<file path="src/rtl/serial_subtractor.sv">
// Bit-serial two's-complement subtractor.
// Computes diff = a - b - borrow_in one bit per clock, LSB first, through a
// single ripple-borrow cell and a borrow flip-flop. Operands are accepted on
// a valid/ready handshake and the result is offered on a valid/ready
// handshake. One subtraction takes WIDTH run cycles.
module serial_subtractor #(
    parameter int WIDTH = 16
) (
    input  logic             clk,
    input  logic             rst,
    input  logic             in_valid,
    output logic             in_ready,
    input  logic [WIDTH-1:0] a,
    input  logic [WIDTH-1:0] b,
    input  logic             borrow_in,
    output logic             out_valid,
    input  logic             out_ready,
    output logic [WIDTH-1:0] diff,
    output logic             borrow_out,
    output logic             overflow
);

    // One extra counter bit so WIDTH itself is representable; the terminal
    // compare is against WIDTH-1, so the counter never wraps.
    localparam int CW = $clog2(WIDTH) + 1;

    typedef enum logic [1:0] {
        IDLE = 2'd0,
        RUN  = 2'd1,
        DONE = 2'd2
    } state_t;

    state_t          state;
    state_t          state_nxt;

    // a_sr shifts right each run cycle; the vacated MSB collects the
    // difference bits, so after WIDTH shifts it holds the full result and no
    // separate result shift register is needed.
    logic [WIDTH-1:0] a_sr;
    logic [WIDTH-1:0] b_sr;
    logic             br;
    logic [CW-1:0]    cnt;

    logic             a_i;
    logic             b_i;
    logic             d_i;
    logic             br_nxt;
    logic             last_bit;
    logic             accept;
    logic [WIDTH-1:0] diff_nxt;
    logic             ovf_nxt;

    // Ripple-borrow cell on the current LSBs plus end-of-operation terms
    always_comb begin
        a_i      = a_sr[0];
        b_i      = b_sr[0];
        d_i      = a_i ^ b_i ^ br;
        br_nxt   = (~a_i & b_i) | (~(a_i ^ b_i) & br);
        last_bit = (cnt == CW'(WIDTH - 1));
        diff_nxt = {d_i, a_sr[WIDTH-1:1]};
        // On the MSB cycle a_i/b_i/d_i are the sign bits of a, b and diff.
        ovf_nxt  = (a_i != b_i) && (d_i != a_i);
    end

    // Next-state and handshake outputs
    always_comb begin
        state_nxt = state;
        in_ready  = 1'b0;
        out_valid = 1'b0;
        unique case (state)
            IDLE: begin
                in_ready = !rst;
                if (in_valid && !rst)
                    state_nxt = RUN;
            end
            RUN: begin
                if (last_bit)
                    state_nxt = DONE;
            end
            DONE: begin
                out_valid = 1'b1;
                if (out_ready)
                    state_nxt = IDLE;
            end
            default: state_nxt = IDLE;
        endcase
    end

    assign accept = in_valid && in_ready;

    // State register; reset aborts any operation in flight
    always_ff @(posedge clk) begin
        if (rst)
            state <= IDLE;
        else
            state <= state_nxt;
    end

    // Operand capture, serial datapath and result registers
    always_ff @(posedge clk) begin
        if (rst) begin
            a_sr       <= '0;
            b_sr       <= '0;
            br         <= 1'b0;
            cnt        <= '0;
            diff       <= '0;
            borrow_out <= 1'b0;
            overflow   <= 1'b0;
        end else begin
            unique case (state)
                IDLE: begin
                    if (accept) begin
                        a_sr <= a;
                        b_sr <= b;
                        br   <= borrow_in;
                        cnt  <= '0;
                    end
                end
                RUN: begin
                    a_sr <= diff_nxt;
                    b_sr <= {1'b0, b_sr[WIDTH-1:1]};
                    br   <= br_nxt;
                    cnt  <= cnt + CW'(1);
                    // Result outputs only change on completion so they stay
                    // stable from one result to the next.
                    if (last_bit) begin
                        diff       <= diff_nxt;
                        borrow_out <= br_nxt;
                        overflow   <= ovf_nxt;
                    end
                end
                default: begin
                end
            endcase
        end
    end

endmodule

</file>
<file path="config.mk">
export PLATFORM = ihp-sg13g2
export DESIGN_NAME = serial_subtractor
export DESIGN_NICKNAME = d
export VERILOG_FILES = /design/src/rtl/serial_subtractor.sv
export SDC_FILE = /design/constraint.sdc
export NUM_CORES = 1
export LEC_CHECK = 0
export BUFFER_PORTS_ARGS = -buffer_cell sg13g2_buf_2
export CAP_MARGIN = 20
export CELL_PAD_IN_SITES_DETAIL_PLACEMENT = 1
export CELL_PAD_IN_SITES_GLOBAL_PLACEMENT = 2
export CORE_ASPECT_RATIO = 1.1
export CORE_MARGIN = 22
export CORE_UTILIZATION = 34
export DETAILED_ROUTE_END_ITERATION = 6
export PLACE_DENSITY = 0.82
export SETUP_SLACK_MARGIN = 0.2
export SYNTH_ARGS = -nofsm -noshare
export SYNTH_HDL_FRONTEND = slang
export SYNTH_SLANG_ARGS = --single-unit
</file>
<file path="constraint.sdc">
create_clock -name clk -period 1.1 [get_ports clk]
set_input_delay 0.055 -clock clk [delete_from_list [all_inputs] [get_ports clk]]
set_output_delay 0.055 -clock clk [all_outputs]
set_load 0.03 [all_outputs]
</file>
After elaboration in Yosys (flattened, before gate mapping)
Cells that the tools add are included.
- flip-flop bits (word level): 58
- input port bits: 37
- output and inout port bits: 20
- word-level logic and storage cells: 48
- add/sub/neg operators: 1
- eq/ne operators: 9
- mux-type cells: 14
- bitwise logic cells: 7
- reduce and logical (&&, ||, !) cells: 9
- operator list (cell ; count):
    $pmux W16 S2 ; 2
    $mux W16 ; 2
    $pmux W5 S2 ; 1
    $ne A2 B2 Y1 const B ; 4
    $mux W2 ; 3
    $pmux W2 S3 ; 1
    $add A5 B1 Y5 const B ; 1
    $eq A5 B4 Y1 const B ; 1
    $mux W5 ; 1
    $reduce_and A2 Y1 ; 2
    $logic_and A1 B1 Y1 ; 3
    $mux W1 ; 3
    $reduce_and A3 Y1 ; 1
    $and A1 B1 Y1 ; 2
    $eq A2 B1 Y1 const B ; 1
    $eq A2 B2 Y1 const B ; 1
    $logic_not A2 Y1 ; 1
    $ne A1 B1 Y1 ; 2
    $not A1 Y1 ; 2
    $pmux W1 S2 ; 1
    $reduce_bool A2 Y1 ; 1
    $xor A1 B1 Y1 ; 2
    $logic_not A1 Y1 ; 1
    $or A1 B1 Y1 ; 1

Depth between registers and ports, before layout
Gate-level depths: netlist of the first run.
- depth after elaboration: 5
- depth in mapped cells: 8
- gate-level depth less buffers: 4

Worst setup path before layout of the first run
OpenSTA, ideal clock, no wires.
- path kind: register to register
- from: register cnt[1]
- to: register diff[10]
- library setup time: 0.126 ns
- data arrival time: 0.929 ns
- data required time: 0.974 ns
- setup slack: 0.045 ns
- cell stages (with the launch flop): 6
- buffers on the path: 1
- period minus slack after synthesis: 1.055 ns
- cell sequence: dfrbpq_1 nand4_1 nor3_2 buf_8 nand2_2 a21oi_2
- word-level cells in the longest chain between the ends: 2
- ends and longest elaborated chain (item ; RTL line ; text):
    start: declaration ; 42 ; logic [CW-1:0] cnt;
    start signal: assignment ; 123 ; cnt <= cnt + CW'(1);
    $eq A5 B4 Y1 ; 59 ; last_bit = (cnt == CW'(WIDTH - 1));
    $reduce_and A2 Y1 (no source line) ; - ;
    end signal: assignment ; 127 ; diff <= diff_nxt;
    end: declaration ; 18 ; output logic [WIDTH-1:0] diff,
No other way between the ends.
A chain may end at the register's enable or synchronous reset.

Final worst setup path of the first run
- from: register state[1]
- to: register diff[6]
- word-level cells in the longest chain between the ends: 2
- ends and longest elaborated chain (item ; RTL line ; text):
    start: declaration ; 33 ; state_t state;
    start signal: assignment ; 96 ; state <= state_nxt;
    $eq A2 B1 Y1 ; 110 ; unique case (state)
    $reduce_and A2 Y1 (no source line) ; - ;
No other way between the ends.

==> results of run 1 <==
[cell usage after synthesis (2+ instances only)]
| library cell | count | area share |
|---|---|---|
| dfrbpq_1 | 58 | 0.53 |
| a21oi_2 | 9 | 0.024 |
| nand3_1 | 3 | 0.0051 |
| mux2_1 | 32 | 0.11 |
| o21ai_1 | 6 | 0.010 |
| buf_2 | 6 | 0.010 |
| nand4_1 | 2 | 0.0040 |
| buf_1 | 14 | 0.019 |
| nor2_1 | 75 | 0.10 |
| a21oi_1 | 12 | 0.020 |
| nand2_1 | 28 | 0.038 |
| xnor2_1 | 2 | 0.0054 |
| nor3_1 | 33 | 0.056 |
| nand2_2 | 9 | 0.018 |
| inv_1 | 3 | 0.0030 |
| or2_1 | 2 | 0.0034 |
| a221oi_1 | 2 | 0.0054 |
| nand2b_1 | 5 | 0.0084 |
| buf_8 | 2 | 0.0088 |
| a22oi_1 | 3 | 0.0060 |
[layer usage]
| metal | share of wire | track usage |
|---|---|---|
| Metal5 | 0 | 0 |
| Metal3 | 0.38 | 0.0841 |
| Metal2 | 0.61 | 0.160 |
| Metal4 | 0.0082 | 0 |
[flip-flops by register name, summed over array words and instances, names as in the netlist]
register and flops:
state 2, b_sr 16, cnt 5, diff 16
overflow 1, a_sr 16, borrow_out 1, br 1
[metrics by stage]
step,std cells,setup TNS (ns)
final,513,0
after global placement,443,0
after detailed placement,443,-0.00185
after global routing,513,-0.258
after CTS,496,0
after floorplan,372,0
[what timing repair did]
| item | CTS | global route |
|---|---|---|
| pin swaps | 10 | 26 |
| resized for setup | 49 | 107 |
| setup endpoints to repair | 53 | 59 |
| endpoints found under the hold margin | 3 | 10 |
| setup buffers | 18 | 7 |
| hold buffers | 3 | 10 |
[path summary, 6_finish.rpt]
| check | from | endpoint | slack [ns] | cells after the start |
|---|---|---|---|---|
| setup / recovery | state[1] | diff[6] | 0.01 | 7 |
| hold / removal | rst | a_sr[15] | 0.002 | 4 |
| setup reg to reg | state[1] | diff[6] | 0.01 | 7 |
| hold reg to reg | diff[4] | diff[4] | 0.30 | 2 |
[critical path: cells and delay by family (launching register included)]
| kind | cells | cell delay [ns] |
|---|---|---|
| DFF | 1 | 0.19 |
| buffers and inverters | 3 | 0.35 |
| AOI/OAI and AO/OA | 1 | 0.07 |
| and+or+nand+nor | 3 | 0.35 |
[cells by family after synthesis]
kind of cell,share of synthesized area
flops,0.527
simple gates,0.246
xor+xnor,0.00539
compound gates,0.0684
mux,0.108
buf+inv,0.0434
other cells,0.00135
[cell type report]
cell class | instances | area [µm²] | area share
clock buffers | 26 | 457 | 0.0539
inverters | 3 | 30.8 | 0.00364
tie cells | 58 | 421 | 0.0496
repair buffers | 132 | 1940 | 0.229
multi-input cells | 230 | 2750 | 0.324
flip-flops and latches | 58 | 2850 | 0.336
clock inverters | 6 | 32.7 | 0.00385
[power breakdown]
part	internal, W	switching (W)
Sequential	0.00299	0.0000596
Clock	0.00120	0.000680
Combinational	0.000381	0.000313
Total	0.00458	0.00105
==> flow_summary.toml, run 1 <==
[outcome]
status = "complete, but fails checks"
violations = "fanout limit"

[route]
wl_metal2_mm = 7.87
via_per_inst = 5.12
drt_wl_total_mm = 12.8
metal4_length_um = 105
antenna_left = 0
detail_route.wl_per_cell_um = 25.0
wl_metal3_mm = 4.86
via_count = 2627
drc = 0
firstDrtPassIters = 4
drtIter0Drc = 117

[global_routing]
grt_usage = 0.0589
grt_pass1_wl_mm = 18.7
grt_max_degree = 17
overflow = 0
antenna_found_initial = 0
grt_pass1_vias = 2820

[cts]
clock_latency_ns = 0.34
root_buffer = "buf_4"
clkTransAtPathRegs_ns = 0.03
cts_sinks = 58
cts.path.max_buffers = 2
cts_buffers = 17
cts_tree = "done"
htree_levels = 4

[place]
hpwl_mm = 8.99
gp_congestion = 0.483
io_buffers = 56
dpl_cell_area_um2 = 6490
dpl_worst_slack_ns = -0.00185

[logic_synthesis]
syn-cell-area_um2 = 5390
yosys_warnings = 1
synth-seq-cells = 58
yosysSeqAreaShare = 0.527
syn_inst = 315
synth.avg_cell_area_um2 = 17.1
synth_cell_types = 29
synthFlopType = "dfrbpq_1"

[sta]
fin_ws_ns = 0.0123
hold-worst-slack_ns = 0.00213
worst_pin_slew_ns = 0.243
final_hold_viol_count = 0
max_slew_margin = 0.903
finClkSkew_ns = 0.00920
period_share = 0.989
finalSetupViolCount = 0
fmax_mhz = 919
rsz0062_at_grt = "true"
min_period_ns = 1.09
maxSlewViolCount = 0
fanout_violations = 1

[cells_and_area]
final_util = 0.552
drive_gt1_frac = 0.448
layout_common_cells = "buf_2 (60), tiehi (58), dfrbpq_1 (52), nor2_1 (41), nor2_2 (34)"
postLayoutCellArea_um2 = 8480
fin_nets = 537
num-fill-cells = 1008
layout_commonest_cell = "buf_2"
diodes = 0
area_growth_pct = 57.5

[critical_path]
cp_max_fo = 8
crit_type = "reg -> reg"
crit_required_ns = 1.31
critPathLaunchType = "register"
crit_slowest_cell = "dfrbpq_2"
slowest_delay_ns = 0.19
crit_arrival_ns = 1.29
crit_path_cell_trace = "nand2b_1 > buf_2 > nor3_2 > buf_2 > buf_8 > nand2_2 > a21oi_2"
end_kind = "register"
path_common_cell = "buf_2"

[floorplan]
die_w_um = 164
die_area_um2 = 28900
start_util = 0.351
taps = 0
core_area_um2 = 15400
die-height_um = 176
num_rows = 34
io_pins = 57

[hold_path]
hold_class = "in -> reg"

[power]
power_density_nw_per_um2 = 664
power_leakage_nw = 450
total_power_w = 0.00563
ir_drop_mv = 5.61

[flow_run]
cap_viol_max_count = 0
(Power assumes the default switching activity.)
==> run 2, diff against run 1 <==
--- a/config.mk
+++ b/config.mk
@@ -12,6 +12,7 @@
 export CORE_ASPECT_RATIO = 1.1
 export CORE_MARGIN = 22
 export CORE_UTILIZATION = 34
+export CTS_BUF_LIST = sg13g2_buf_4 sg13g2_buf_8
 export DETAILED_ROUTE_END_ITERATION = 6
 export PLACE_DENSITY = 0.82
 export SETUP_SLACK_MARGIN = 0.2
==> flow_summary.toml, run 2 (synthesis gave the netlist of run 1 again) <==
[power]
ir_drop_mv = 7.12
power_leakage_nw = 451
power_density_nw_per_um2 = 661
total_power_w = 0.00558

[route]
drc = 0
drtIter0Drc = 113
via_per_inst = 5.18
wl_metal3_mm = 4.84
detail_route.wl_per_cell_um = 25.3
via_count = 2651
antenna_left = 0
metal4_length_um = 169
drt_wl_total_mm = 13.0
firstDrtPassIters = 4
wl_metal2_mm = 7.95

[sta]
final_hold_viol_count = 0
maxSlewViolCount = 0
worst_pin_slew_ns = 0.247
fmax_mhz = 931
max_slew_margin = 0.902
fin_ws_ns = 0.0264
finalSetupViolCount = 0
fanout_violations = 1
period_share = 0.976
finClkSkew_ns = 0.00317
fin_tns_setup_ns = 0
rsz0062_at_grt = "true"
min_period_ns = 1.07

[floorplan]
die-height_um = 176
io_pins = 57
taps = 0
start_util = 0.351
core_area_um2 = 15400
die_area_um2 = 28900
num_rows = 34
die_w_um = 164

[cells_and_area]
fin_nets = 536
area_growth_pct = 56.7
reg_top3 = "a_sr: 16 flops, b_sr: 16 flops, diff: 16 flops"
drive_gt1_frac = 0.457
layout_common_cells = "buf_2 (62), tiehi (58), dfrbpq_1 (52), nor2_1 (40), buf_8 (37)"
layout_commonest_cell = "buf_2"
postLayoutCellArea_um2 = 8440
diodes = 0
num-fill-cells = 1014

[global_routing]
grt_max_degree = 17
overflow = 0
grt_pass1_wl_mm = 18.7
antenna_found_initial = 0
grt_usage = 0.0591
grt_pass1_vias = 2818

[critical_path]
crit_type = "reg -> reg"
crit_arrival_ns = 1.28
critPathLaunchType = "register"
crit_required_ns = 1.31
end_kind = "register"
cp_max_fo = 8

[cts]
htree_levels = 4
root_buffer = "buf_4"
cts_sinks = 58
cts_buffers = 17
cts_tree = "done"
cts.path.max_buffers = 2
clkTransAtPathRegs_ns = 0.03
clock_latency_ns = 0.34

[outcome]
status = "complete, but fails checks"
violations = "fanout limit"

[place]
io_buffers = 56
dpl_cell_area_um2 = 6490
hpwl_mm = 8.99
gp_congestion = 0.483
dpl_worst_slack_ns = -0.00185

[flow_run]
cap_viol_max_count = 0

[hold_path]
hold_class = "in -> reg"
-- run 2: per-layer routing --
metal,vias up,track usage,share of wire
Metal3,34,0.0841,0.37
Metal4,2,0,0.013
Metal2,1192,0.161,0.61
Metal5,-,0,0.0011
Metal1,1423,-,-
-- run 2: worst max-delay path, stage by stage, from the launching register on --
cell and delay, ns:
dfrbpq_2 0.19, nand4_1 0.13, buf_2 0.12, nor3_2 0.15
buf_2 0.14, buf_8 0.09, nand2_2 0.05, a21oi_2 0.07
-- run 2: stage by stage --
step | hold WS, ns | instances | util
after floorplan | 0.173 | 372 | -
after global placement | 0.250 | 443 | 0.422
after detailed placement | 0.250 | 443 | 0.422
after CTS | 0.000143 | 496 | 0.490
after global routing | -0.00111 | 512 | 0.549
final | 0.0105 | 512 | 0.549
-- run 2: worst paths after layout --
kind	from	end	slack [ns]	cells after the start
min	a[2]	a_sr[2]	0.01	4
max	cnt[3]	diff[6]	0.03	7
min reg2reg	diff[4]	diff[4]	0.30	2
max reg2reg	cnt[3]	diff[6]	0.03	7
-- run 2: what timing repair did --
item	4_1_cts	5_1_grt
resized for setup	49	111
hold endpoints to repair	3	10
setup endpoints to repair	53	59
hold buffers	3	10
setup buffers	18	6
pin swaps	10	24
cloned	0	0
-- run 2: area by class of cell --
| type | instances | area (µm²) | share of cell area |
|---|---|---|---|
| Multi-Input combinational cell | 230 | 2760 | 0.327 |
| Clock inverter | 15 | 81.6 | 0.00968 |
| Timing Repair Buffer | 131 | 1900 | 0.226 |
| Clock buffer | 17 | 392 | 0.0464 |
| Tie cell | 58 | 421 | 0.0499 |
| Sequential cell | 58 | 2850 | 0.338 |
| Inverter | 3 | 27.2 | 0.00323 |
-- run 2: power breakdown --
| part | internal, W | switching (W) |
|---|---|---|
| Combinational | 0.000386 | 0.000315 |
| Sequential | 0.00299 | 0.0000612 |
| Clock | 0.00114 | 0.000687 |
| Total | 0.00452 | 0.00106 |
==> run 3, diff against run 2 <==
--- a/config.mk
+++ b/config.mk
@@ -15,6 +15,7 @@
 export CTS_BUF_LIST = sg13g2_buf_4 sg13g2_buf_8
 export DETAILED_ROUTE_END_ITERATION = 6
 export PLACE_DENSITY = 0.82
+export RECOVER_POWER = 25
 export SETUP_SLACK_MARGIN = 0.2
 export SYNTH_ARGS = -nofsm -noshare
 export SYNTH_HDL_FRONTEND = slang
==> flow_summary.toml, run 3 (synthesis gave the netlist of run 1 again) <==
[global_routing]
antenna_found_initial = 0
overflow = 0
grt_usage = 0.0591
grt_max_degree = 17
grt_pass1_vias = 2818
grt_pass1_wl_mm = 18.7

[cells_and_area]
layout_commonest_cell = "tiehi"
diodes = 0
area_growth_pct = 56.0
reg_top3 = "a_sr: 16 flops, b_sr: 16 flops, diff: 16 flops"
layout_common_cells = "tiehi (58), dfrbpq_1 (52), buf_2 (44), nor2_1 (40), buf_1 (39)"
fin_nets = 536
drive_gt1_frac = 0.422
postLayoutCellArea_um2 = 8410

[cts]
cts_sinks = 58
cts_buffers = 17
clkTransAtPathRegs_ns = 0.03
cts.path.max_buffers = 2
root_buffer = "buf_4"
htree_levels = 4
clock_latency_ns = 0.33
cts_tree = "done"

[critical_path]
cp_max_fo = 8
slowest_delay_ns = 0.19
crit_slowest_cell = "dfrbpq_2"
crit_arrival_ns = 1.29
end_kind = "register"
critPathBufInv = 3
crit_type = "reg -> reg"
cp_top_family = "buffers and inverters"
path_common_cell = "buf_2"
critPathLaunchType = "register"
crit_required_ns = 1.31
crit_path_cell_trace = "nand4_1 > buf_2 > nor3_2 > buf_2 > buf_8 > nand2_2 > a21oi_2"
startpoint = "cnt[3]"
reg2reg_from = "cnt[3]"

[sta]
min_period_ns = 1.09
fanout_violations = 1
worst_pin_slew_ns = 0.247
fmax_mhz = 919
final_hold_viol_count = 0
hold-worst-slack_ns = 0.0130
maxSlewViolCount = 0
rsz0062_at_grt = "true"
fin_tns_setup_ns = 0
max_slew_margin = 0.902
finalSetupViolCount = 0
period_share = 0.989
finClkSkew_ns = 0.00317

[power]
power_frac_comb = 0.126
seq_power_share = 0.547
power_leakage_nw = 451
p_sw_w = 0.00107
power_density_nw_per_um2 = 664
total_power_w = 0.00558
internal_power_w = 0.00452
p_sw_frac = 0.191
ir_drop_mv = 7.13
pwr-share-clk = 0.327

[place]
gp_congestion = 0.483
hpwl_mm = 8.99
dpl_cell_area_um2 = 6490
io_buffers = 56

[route]
firstDrtPassIters = 4
detail_route.wl_per_cell_um = 25.3
drc = 0
drt_wl_total_mm = 13.0
via_per_inst = 5.14
drtIter0Drc = 118
via_count = 2630
antenna_left = 0

[hold_path]
hold_class = "in -> reg"
min_from = "a[2]"

[floorplan]
taps = 0
io_pins = 57
die_area_um2 = 28900
start_util = 0.351
num_rows = 34
die-height_um = 176
core_area_um2 = 15400
die_w_um = 164

[outcome]
violations = "fanout limit"
status = "complete, but fails checks"

[flow_run]
cap_viol_max_count = 0
run 3: worst min-delay path: stages:
cell    delay [ns]
buf_2         0.06
mux2_1        0.11
nor2_2        0.05
nor3_2        0.03
run 3: timing repair:
item,CTS,global route
setup endpoints to repair,53,59
setup buffers,18,6
gates resized for setup,49,111
hold buffers,3,10
hold endpoints to repair,3,10
pin swaps,10,24
run 3: stage by stage:
stage	worst slack [ns]	instances	util
after floorplan	0.0662	372	-
after global placement	0.0200	443	0.422
after detailed placement	-0.00185	443	0.422
after CTS	0.0745	496	0.490
after global routing	-0.0510	512	0.547
final	0.0124	512	0.547
run 3: power groups by stage:
stage	clock network (W)	registers, W	logic, W
after floorplan	0	0.00306	0.000310
after global placement	0	0.00307	0.000428
after detailed placement	0	0.00308	0.000441
after CTS	0.00186	0.00305	0.000524
after global routing	0.00195	0.00306	0.000758
final	0.00182	0.00306	0.000702
run 3: final cells by class:
cell class | instances | area, µm²
multi-input cells | 230 | 2760
repair buffers | 131 | 1870
inverters | 3 | 27.2
fillers | 1019 | 6950
clock inverters | 15 | 81.6
clock buffers | 17 | 392
tie cells | 58 | 421
flip-flops and latches | 58 | 2850
run 3: worst paths after layout:
path | cells after the start | endpoint | slack (ns)
hold / removal | 4 | a_sr[2] | 0.01
hold reg to reg | 2 | diff[4] | 0.30
setup reg to reg | 7 | diff[6] | 0.01
setup / recovery | 7 | diff[6] | 0.01
run 3: routing by layer:
layer	global-route usage	share of wire	wire (µm)
Metal2	0.161	0.61	7930
Metal3	0.0841	0.37	4810
Metal4	0	0.016	213
Metal5	0	0	0
